## config.mk

```make
export PLATFORM = asap7
export DESIGN_NAME = fpu_addsub
export DESIGN_NICKNAME = d
export VERILOG_FILES = /design/src/rtl/fpu_pkg.sv /design/src/rtl/fp_lzc.sv /design/src/rtl/fpu_addsub.sv
export SDC_FILE = /design/constraint.sdc
export NUM_CORES = 1
export LEC_CHECK = 0
export BUFFER_PORTS_ARGS = -buffer_cell BUFx4_ASAP7_75t_R
export CORE_MARGIN = 3
export CORE_UTILIZATION = 34
export CORNER = BC
export CTS_CLUSTER_DIAMETER = 10
export DETAILED_ROUTE_END_ITERATION = 10
export PLACE_DENSITY = 0.53
export SLEW_MARGIN = 40
export SYNTH_ARGS = -nofsm -noshare
export SYNTH_HDL_FRONTEND = slang
export SYNTH_SLANG_ARGS = --single-unit
export TNS_END_PERCENT = 50
```

## constraint.sdc

```tcl
# times in ps, capacitances in fF
create_clock -name clk -period 1170 [get_ports clk]
set_clock_uncertainty 15 [all_clocks]
set_input_delay 234 -clock clk [delete_from_list [all_inputs] [get_ports clk]]
set_output_delay 234 -clock clk [all_outputs]
set_load 3 [all_outputs]
```

## src/rtl/fpu_pkg.sv

```systemverilog
// Shared encodings and field widths for the single-precision add/subtract unit.
package fpu_pkg;
  localparam int EXP_W   = 8;
  localparam int FRAC_W  = 23;
  localparam int SIG_W   = FRAC_W + 1;
  localparam int EXT_W   = 27;
  localparam int SUM_W   = EXT_W + 1;
  localparam int BIAS    = 127;
  localparam int EXP_INF = 2 * BIAS + 1;
  localparam logic [EXP_W-1:0] EXP_MAX = EXP_W'(EXP_INF);
  localparam logic [31:0] QNAN = 32'h7FC0_0000;

  typedef enum logic [2:0] {
    S_IDLE,
    S_UNPACK,
    S_ALIGN,
    S_ADD,
    S_NORM,
    S_ROUND,
    S_DONE
  } state_e;
endpackage

```

## src/rtl/fp_lzc.sv

```systemverilog
// Leading-zero count of the 28-bit raw sum; an all-zero input reports 28.
module fp_lzc
  import fpu_pkg::*;
(
  input  logic [SUM_W-1:0] in_i,
  output logic [4:0]       cnt_o
);
  always_comb begin
    cnt_o = 5'(SUM_W);
    // Scanning upward lets the highest set bit win.
    for (int i = 0; i < SUM_W; i++) begin
      if (in_i[i]) cnt_o = 5'(SUM_W - 1 - i);
    end
  end
endmodule

```

## src/rtl/fpu_addsub.sv

```systemverilog
// Multi-cycle IEEE-754 single add/subtract, flush-to-zero, round-to-nearest-even.
// One pipeline stage per FSM state; result is written back through we/wa/wd.
module fpu_addsub
  import fpu_pkg::*;
#(
  parameter int WIDTH = 32,
  parameter int SCALE = 5
) (
  input  logic             clk,
  input  logic             rst,
  input  logic             start,
  input  logic             op,
  input  logic [WIDTH-1:0] a,
  input  logic [WIDTH-1:0] b,
  input  logic [SCALE-1:0] dst,
  output logic             busy,
  output logic             we,
  output logic [SCALE-1:0] wa,
  output logic [WIDTH-1:0] wd
);
  state_e state_q, state_d;

  logic [WIDTH-1:0] a_q, b_q, wd_q, spec_val_q, spec_val_d, res_d;
  logic             op_q, spec_q, spec_d;
  logic [SCALE-1:0] dst_q;
  logic             sa_q, sb_q, sa_d, sb_d, sl_q, sl_d, sub_q, sub_d, zero_q, zero_d;
  logic [EXP_W-1:0] ea_q, eb_q, ea_d, eb_d, el_q, el_d;
  logic [SIG_W-1:0] ma_q, mb_q, ma_d, mb_d;
  logic [EXT_W-1:0] xl_q, xs_q, xl_d, xs_d, mant_q, mant_d;
  logic [SUM_W-1:0] sum_q, sum_d;
  logic signed [9:0] exp_q, exp_d;

  always_comb begin
    state_d = state_q;
    unique case (state_q)
      S_IDLE:   if (start) state_d = S_UNPACK;
      S_UNPACK: state_d = S_ALIGN;
      S_ALIGN:  state_d = S_ADD;
      S_ADD:    state_d = S_NORM;
      S_NORM:   state_d = S_ROUND;
      S_ROUND:  state_d = S_DONE;
      default:  state_d = S_IDLE;
    endcase
  end

  // Unpack: flush subnormals, fold op into b's sign, decide special results early.
  logic [FRAC_W-1:0] fa, fb;
  logic nan_any, inf_a, inf_b;
  always_comb begin
    fa      = a_q[FRAC_W-1:0];
    fb      = b_q[FRAC_W-1:0];
    ea_d    = a_q[FRAC_W +: EXP_W];
    eb_d    = b_q[FRAC_W +: EXP_W];
    sa_d    = a_q[WIDTH-1];
    sb_d    = b_q[WIDTH-1] ^ op_q;
    ma_d    = (ea_d == '0) ? '0 : {1'b1, fa};
    mb_d    = (eb_d == '0) ? '0 : {1'b1, fb};
    nan_any = (ea_d == EXP_MAX && fa != '0) || (eb_d == EXP_MAX && fb != '0);
    inf_a   = (ea_d == EXP_MAX) && (fa == '0);
    inf_b   = (eb_d == EXP_MAX) && (fb == '0);
    spec_d  = nan_any | inf_a | inf_b;
    if (nan_any || (inf_a && inf_b && (sa_d != sb_d))) spec_val_d = QNAN;
    else if (inf_a) spec_val_d = {sa_d, EXP_MAX, {FRAC_W{1'b0}}};
    else            spec_val_d = {sb_d, EXP_MAX, {FRAC_W{1'b0}}};
  end

  // Align: larger magnitude first, smaller shifted right with guard/round/sticky.
  logic             a_big;
  logic [EXP_W-1:0] es, diff;
  logic [SIG_W-1:0] ml, ms;
  logic [EXT_W-1:0] ext_s, shr, lost_mask;
  always_comb begin
    a_big     = {ea_q, ma_q} >= {eb_q, mb_q};
    el_d      = a_big ? ea_q : eb_q;
    es        = a_big ? eb_q : ea_q;
    ml        = a_big ? ma_q : mb_q;
    ms        = a_big ? mb_q : ma_q;
    sl_d      = a_big ? sa_q : sb_q;
    sub_d     = sa_q ^ sb_q;
    diff      = el_d - es;
    xl_d      = {ml, 3'b000};
    ext_s     = {ms, 3'b000};
    shr       = ext_s >> diff;
    lost_mask = (EXT_W'(1) << diff) - EXT_W'(1);
    if (diff >= 8'd26) xs_d = {{(EXT_W-1){1'b0}}, |ms};
    else               xs_d = {shr[EXT_W-1:1], shr[0] | (|(ext_s & lost_mask))};
  end

  assign sum_d = sub_q ? ({1'b0, xl_q} - {1'b0, xs_q}) : ({1'b0, xl_q} + {1'b0, xs_q});

  logic [4:0] lz;
  fp_lzc u_lzc (
    .in_i  (sum_q),
    .cnt_o (lz)
  );

  // Normalize: the hidden bit belongs at bit 26; bit 27 is the adder carry.
  always_comb begin
    zero_d = (sum_q == '0);
    if (sum_q[SUM_W-1]) begin
      mant_d = {sum_q[SUM_W-1:2], sum_q[1] | sum_q[0]};
      exp_d  = $signed({2'b00, el_q}) + 10'sd1;
    end else begin
      mant_d = sum_q[EXT_W-1:0] << (lz - 5'd1);
      exp_d  = $signed({2'b00, el_q}) - $signed({5'b00000, lz}) + 10'sd1;
    end
  end

  logic              rnd_up;
  logic [SIG_W:0]    rnd;
  logic [FRAC_W-1:0] frac_r;
  logic signed [9:0] exp_r;
  always_comb begin
    rnd_up = mant_q[2] & (mant_q[1] | mant_q[0] | mant_q[3]);
    rnd    = {1'b0, mant_q[EXT_W-1:3]} + {{SIG_W{1'b0}}, rnd_up};
    frac_r = rnd[SIG_W] ? rnd[SIG_W-1:1] : rnd[FRAC_W-1:0];
    exp_r  = exp_q + $signed({9'b0, rnd[SIG_W]});
    if (spec_q)                     res_d = spec_val_q;
    else if (zero_q)                res_d = {~sub_q & sl_q, {(WIDTH-1){1'b0}}};
    else if (exp_r >= 10'(EXP_INF)) res_d = {sl_q, EXP_MAX, {FRAC_W{1'b0}}};
    else if (exp_r <= 10'sd0)       res_d = {sl_q, {(WIDTH-1){1'b0}}};
    else                            res_d = {sl_q, exp_r[EXP_W-1:0], frac_r};
  end

  always_ff @(posedge clk or posedge rst) begin
    if (rst) begin
      state_q <= S_IDLE;
      {a_q, b_q, op_q, dst_q, wd_q} <= '0;
      {sa_q, sb_q, ea_q, eb_q, ma_q, mb_q, spec_q, spec_val_q} <= '0;
      {sl_q, sub_q, el_q, xl_q, xs_q, sum_q, mant_q, exp_q, zero_q} <= '0;
    end else begin
      state_q <= state_d;
      unique case (state_q)
        S_IDLE: if (start) begin
          a_q   <= a;
          b_q   <= b;
          op_q  <= op;
          dst_q <= dst;
        end
        S_UNPACK: begin
          {sa_q, sb_q, ea_q, eb_q, ma_q, mb_q} <= {sa_d, sb_d, ea_d, eb_d, ma_d, mb_d};
          spec_q     <= spec_d;
          spec_val_q <= spec_val_d;
        end
        S_ALIGN: {sl_q, sub_q, el_q, xl_q, xs_q} <= {sl_d, sub_d, el_d, xl_d, xs_d};
        S_ADD:   sum_q <= sum_d;
        S_NORM:  {mant_q, exp_q, zero_q} <= {mant_d, exp_d, zero_d};
        S_ROUND: wd_q <= res_d;
        default: ;
      endcase
    end
  end

  assign busy = (state_q != S_IDLE) && (state_q != S_DONE);
  assign we   = (state_q == S_DONE);
  assign wa   = dst_q;
  assign wd   = wd_q;
endmodule

```

# After elaboration in Yosys (flattened, before gate mapping)
# Index checks and enable logic that the tools add are counted.
dict set report totals {
  in_bits 73
  out_inout_bits 39
  word_cells 132
  reg_bits 331
}
dict set report op_classes {
  shift 3
  eq_ne 11
  bitwise_logic 12
  n_mux 48
  add_sub_neg 10
  magnitude_cmp 4
  n_reduce_logical 21
}
# op count
set op_table {}
lappend op_table {{32-bit two-way mux} 4}
lappend op_table {{24-bit two-way mux} 4}
lappend op_table {{5-bit two-way mux} 16}
lappend op_table {{31-bit two-way mux} 2}
lappend op_table {{27-bit two-way mux} 2}
lappend op_table {{23-bit logical NOT} 2}
lappend op_table {{23-bit nonzero test} 2}
lappend op_table {{32-bit >= comparator} 1}
lappend op_table {{4-bit two-way mux} 8}
lappend op_table {{27-bit by 27-bit adder with 28-bit output} 1}
lappend op_table {{28-bit logical NOT} 1}
lappend op_table {{28-bit two-way mux} 1}
lappend op_table {{27-bit by 27-bit subtractor with 28-bit output} 1}
lappend op_table {{27-bit AND} 1}
lappend op_table {{27-bit OR reduction} 1}
lappend op_table {{1-bit by 8-bit << shifter with 27-bit output, first input constant} 1}
lappend op_table {{27-bit by 5-bit << shifter with 27-bit output} 1}
lappend op_table {{27-bit by 8-bit >> shifter with 27-bit output} 1}
lappend op_table {{27-bit by 2-bit subtractor with 27-bit output, second input constant} 1}
lappend op_table {{24-bit by 1-bit adder with 25-bit output} 1}
lappend op_table {{24-bit OR reduction} 1}
lappend op_table {{23-bit two-way mux} 1}
lappend op_table {{3-bit one-hot mux with 6 select lines} 1}
lappend op_table {{8-bit == test, second input constant} 2}
lappend op_table {{other kinds (29)} 52}

# Depth between registers and ports, before layout
dict set report depth {
  ltp_word 31
  mapped_depth 21
  depth_no_buf 18
}

# Hierarchy
# A second synthesis with hierarchy kept.
dict set report unflattened {
  cells_unflattened 2454
  hier_area_um2 326.125
}
# mod area_per_inst_um2 seq_area_each_um2 n_inst cells_per_inst
set by_module_without_submodules {}
lappend by_module_without_submodules {fpu_addsub 320.702 114.482 1 2392}
lappend by_module_without_submodules {fp_lzc 5.424 0.000 1 62}

# Least setup slack after synthesis
# Ideal clock, no wire load.
dict set report synth_path {
  path_type {register to register}
  start {register mant_q[3]}
  end {register wd_q[1] (netlist: wd[1])}
  stages_incl_launch_ff 16
  t_arrival_ps 492.7
  slack_ps 647.4
  synth_period_minus_slack_ps 522.6
  path_cell_list {DFFASRHQNx1 -> OR5x1 -> OR5x1 -> OR5x1 -> OR5x1 -> OR3x1 -> OR3x1 -> OR3x1 -> OR3x1 -> OR3x2 -> NOR2x2 -> XNOR2x1 -> AND4x2 -> OA21x2 -> BUFx3 -> AO32x1}
}
dict set report synth_via {
  elab_chain_len 9
  elab_cells_between_ends 11
  cone_classes {add/sub: 2; order compare: 2; mux: 5; bitwise: 2}
}
# item line_no
set synth_lines {}
lappend synth_lines {{start, declared} fpu_addsub.sv:29} ;# logic [EXT_W-1:0] xl_q, xs_q, xl_d, xs_d, mant_q, mant_d;
lappend synth_lines {{start signal, assigned} fpu_addsub.sv:147} ;# S_NORM: {mant_q, exp_q, zero_q} <= {mant_d, exp_d, zero_d};
lappend synth_lines {{1-bit bitwise OR} fpu_addsub.sv:114} ;# rnd_up = mant_q[2] & (mant_q[1] | mant_q[0] | mant_q[3]);
lappend synth_lines {{1-bit AND} fpu_addsub.sv:114}
lappend synth_lines {{24-bit by 1-bit adder with 25-bit output (*)} fpu_addsub.sv:115} ;# rnd = {1'b0, mant_q[EXT_W-1:3]} + {{SIG_W{1'b0}}, rnd_up};
lappend synth_lines {{10-bit by 2-bit adder with 10-bit output} fpu_addsub.sv:117} ;# exp_r = exp_q + $signed({9'b0, rnd[SIG_W]});
lappend synth_lines {{10-bit by 1-bit less-or-equal comparator with 1-bit output} fpu_addsub.sv:121} ;# else if (exp_r <= 10'sd0) res_d = {sl_q, {(WIDTH-1){1'b0}}};
lappend synth_lines {{31-bit two-way mux} fpu_addsub.sv:121}
lappend synth_lines {{31-bit two-way mux (*)} fpu_addsub.sv:120} ;# else if (exp_r >= 10'(EXP_INF)) res_d = {sl_q, EXP_MAX, {FRAC_W{1'b0}}};
lappend synth_lines {{32-bit two-way mux (*)} fpu_addsub.sv:119} ;# else if (zero_q) res_d = {~sub_q & sl_q, {(WIDTH-1){1'b0}}};
lappend synth_lines {{32-bit two-way mux (*)} fpu_addsub.sv:118} ;# if (spec_q) res_d = spec_val_q;
lappend synth_lines {{end signal, assigned} fpu_addsub.sv:148} ;# S_ROUND: wd_q <= res_d;
lappend synth_lines {{end, declared} fpu_addsub.sv:23} ;# logic [WIDTH-1:0] a_q, b_q, wd_q, spec_val_q, spec_val_d, res_d;
# Every way passes the cells marked *; elsewhere a longest branch is shown, timed or not.
# A chain may end at the register's enable or synchronous reset.

# Worst setup path in the final report
dict set report layout_path {
  start {register sum_q[5]}
  end {register zero_q}
}
dict set report layout_via {
  elab_chain_len 1
}
# item line_no
set layout_lines {}
lappend layout_lines {{start, declared} fpu_addsub.sv:30} ;# logic [SUM_W-1:0] sum_q, sum_d;
lappend layout_lines {{start signal, assigned} fpu_addsub.sv:146} ;# S_ADD: sum_q <= sum_d;
lappend layout_lines {{28-bit logical NOT} fpu_addsub.sv:99} ;# zero_d = (sum_q == '0);
lappend layout_lines {{end signal, assigned} fpu_addsub.sv:147}
lappend layout_lines {{end, declared} fpu_addsub.sv:26} ;# logic sa_q, sb_q, sa_d, sb_d, sl_q, sl_d, sub_q, sub_d, zero_q, zero_d;
# No other way between the ends.

==> flow_summary_export.csv <==
group,metric,value,unit
critical_path,cp.required,1214,ps
critical_path,worst-path-stages,16,
global_routing,grt_usage,6.77,%
logic_synthesis,synth_seq_area_share,34.7,%
timing,period_minus_slack,661,ps
worst_hold_path,min-delay-path-class,"reg2reg",
routing,ant_nets,0,
floorplan,coreArea,957,µm²
finish,drive_gt1_share,33.6,%
clock_network,cts_buffer_depth,3,
timing,slew_headroom,42.5,%
global_routing,grt_pass1_vias,21300,
timing,finalSetupViolCount,0,
logic_synthesis,yosys_register_bits,302,
routing,wl,8180,µm
floorplan,start_util,34.4,%
critical_path,crit_top_cell,"OA211x2",
critical_path,r2r_slack,509,ps
floorplan,die_area,0.00138,mm²
clock_network,cts_buffers,23,
routing,drt_iter0_markers,638,
clock_network,postCtsSetupBuffers,0,
clock_network,cts_hold_buffers,0,
routing,drc,0,
critical_path,worstPathCellList,"OA211x2 -> OA211x2 -> OA211x2 -> OA211x2 -> OA211x2 -> OAI21x1 -> AND3x1 -> INVx1 -> OR3x1 -> OAI21x1 -> BUFx3 -> AO211x2 -> AND3x1 -> OA31x2 -> AND4x1 -> AO21x1",
timing,slew_violations,0,
placement,port_buffers,111,
timing,hold_viol,0,
timing,fmax,1510,MHz
global_routing,grt_pass1_wl,12300,µm
critical_path,critical_path.top_delay_family,"compound AO/OA/AOI/OAI gates",
critical_path,start_kind,"flop",
critical_path,rr_endpoint,"zero_q",
logic_synthesis,async_reset_ff_share,100,%
critical_path,slowest_stage,"AND3x1",
critical_path,cp_slowest_stage_delay,79,ps
logic_synthesis,yosysWarnings,1,
worst_hold_path,whs_path_depth,1,
run,maxCapViolations,0,
floorplan,die_w,37.1,µm
critical_path,crit_arrival,706,ps
routing,wl_m4,724,µm
worst_hold_path,hold_start,"a_q[3]",
worst_hold_path,whs_endpoint,"ma_q[3]",
clock_network,clockRootBuffer,"BUFx8",
finish,syn_to_final_growth,10.8,%
clock_network,cts.reportedPaths.clkPinSlew,14,ps
critical_path,setup.worst_path.class,"reg2reg",
clock_network,clock-sinks,302,
placement,dpl.hpwl,6170,µm
finish,antennaDiodeCount,0,
critical_path,end_kind,"flop",
global_routing,overflow,0,
critical_path,critPathMaxFanout,42,
global_routing,grt_max_degree,103,
logic_synthesis,ys.flop_type,"DFFASRHQNx1",
critical_path,crit_buf_inv,2,
finish,fin_nets,2761,
routing,m3_length,3980,µm
status,status,"finished, final reports clean",
timing,worstMarginPinSlew,184,ps
logic_synthesis,yosysUniqueCellTypes,45,
routing,via_per_inst,8.08,
routing,wl_per_cell,2.74,µm
critical_path,reg2reg_from,"sum_q[5]",
critical_path,reg2reg_depth,16,
routing,via_count,24100,
clock_network,cts_max_level,1,
timing,rsz0062_at_grt,"false",
logic_synthesis,syn_inst,2405,
timing,timing.final.crit_share,56.5,%
floorplan,ios,112,
clock_network,clock_latency,78,ps
logic_synthesis,synth_area,330,µm²
floorplan,rows,114,
placement,gp_congestion,0.598,
clock_network,cts_resized,0,
routing,drt-m2-wl,3300,µm
logic_synthesis,syn_area_per_cell,0.137,µm²
clock_network,cts_tree,"done",
routing,drt_pass1_iterations,5,
floorplan,die_h,37.1,µm
timing,fin_tns_setup,0,ps
[state kept, by name, summed over array words and instances (netlist names), 3 cells and up]
| signal | count |
|---|---|
| mb_q | 24 |
| spec_val_q | 3 |
| el_q | 8 |
| state_q | 3 |
| exp_q | 10 |
| wa | 5 |
| wd | 32 |
| xl_q | 24 |
| ea_q | 8 |
| b_q | 32 |
| ma_q | 24 |
| xs_q | 27 |
| mant_q | 27 |
| eb_q | 8 |
| sum_q | 28 |
| a_q | 32 |
[final cells by class]
type / instances / area (µm²)
Sequential cell: 302 / 114
Tie cell: 302 / 13.2
Fill cell: 4668 / 592
Clock buffer: 27 / 7.65
Timing Repair Buffer: 140 / 16.1
Multi-Input combinational cell: 1722 / 193
Clock inverter: 15 / 3.75
Inverter: 194 / 8.51
Tap cell: 286 / 8.34
[synthesized netlist by cell type, drive strengths merged (5+ instances only)]
cell type	instances	area share (%)
AND2	113	3.0
AND3	72	1.9
AND4	58	1.8
AND5	11	0.39
AO21	183	4.9
AO211	34	2.4
AO22	22	0.88
AO221	38	1.7
AO31	10	0.71
AO32	44	1.6
AOI21	41	1.5
AOI211	16	0.85
AOI22	16	0.71
AOI221	5	0.31
BUF	186	4.1
DFFASRHQN	302	35
INV	194	2.6
MAJ	37	1.5
NAND2	207	5.5
NAND3	6	0.29
NOR2	43	1.2
NOR3	9	0.44
OA21	185	5.7
OA211	155	5.5
OA22	9	0.40
OA31	12	0.80
OAI21	62	2.2
OAI22	55	2.4
OR2	49	1.3
OR3	92	2.4
OR4	9	0.28
OR5	13	0.46
XNOR2	69	3.4
XOR2	37	1.8
[stage by stage]
step                      std cells  util [%]  area, µm²  hold slack (ps)  setup WS [ps]
after floorplan                2706         -        343             21.0            344
after global placement         2931      36.6        351             23.0            505
after detailed placement       2933      36.6        351             24.3            526
after CTS                      2975      37.8        362             24.6            527
after global routing           2988      38.2        365             24.9            491
final                          2988      38.2        365             23.0            509
[worst reg2reg max path: stages, from the launching register on]
cell and delay [ps]:
DFFASRHQNx1 62, OA211x2 42, OA211x2 23, OA211x2 22, OA211x2 22, OA211x2 24
OAI21x1 10, AND3x1 79, INVx1 64, OR3x1 71, OAI21x1 22, BUFx3 50
AO211x2 48, AND3x1 23, OA31x2 25, AND4x1 30, AO21x1 16
[cell families after synthesis]
| family | share of synthesized area, % |
|---|---|
| buffers and inverters | 6.70 |
| adders and majority gates | 1.66 |
| and+or+nand+nor | 19.0 |
| xor gates and xnor gates | 5.16 |
| AOI/OAI and AO/OA | 32.8 |
| DFF | 34.7 |
| other | 0.0133 |
[per-layer routing]
layer,track usage (%),vias up,share of wire (%)
M3,13.6,1148,49
M2,16.2,13900,40
M4,1.93,152,8.8
M5,1.02,0,2.2
M6,0,0,0
M1,-,8938,-
M7,0,-,0
[cells in the final DEF, fill, tap and decap left out, types with 4 or more instances in the layout]
cell type    instances
XOR2x2              37
OR2x2               49
AO22x1              22
BUFx3               12
OAI21x1             62
TIEHIx1            302
AND2x2             113
INVx1              193
AO32x1              44
OA211x2            155
AO31x2              10
AOI221x1             5
NOR3x1               9
AOI211x1            16
OA22x2               9
XNOR2x2             68
AOI22x1             16
OAI22x1             55
AND5x1              11
DFFASRHQNx1        302
AO211x2             34
AND4x1              57
NAND3x1              6
BUFx8                4
OA31x2              12
AO21x1             181
OR4x1                9
OR5x1               13
BUFx4              111
NOR2x1              41
OA21x2             185
AO221x1             38
BUFx6f              10
MAJx2               37
BUFx16f             27
NAND2x1            207
OR3x1               90
AND3x1              71
AOI21x1             41
[worst max path at each step]
stage	slack [ps]	from	to
finish	509	sum_q[5]	zero_q
global route	491	sum_q[5]	zero_q
CTS	527	sum_q[5]	zero_q
detailed placement	526	sum_q[5]	mant_q[17]
global placement	505	mb_q[23]	xs_q[0]
floorplan	344	rst	a_q[0]
Power is not shown: default switching activity piles up to over one toggle a cycle in this logic, so the estimate is an artifact.
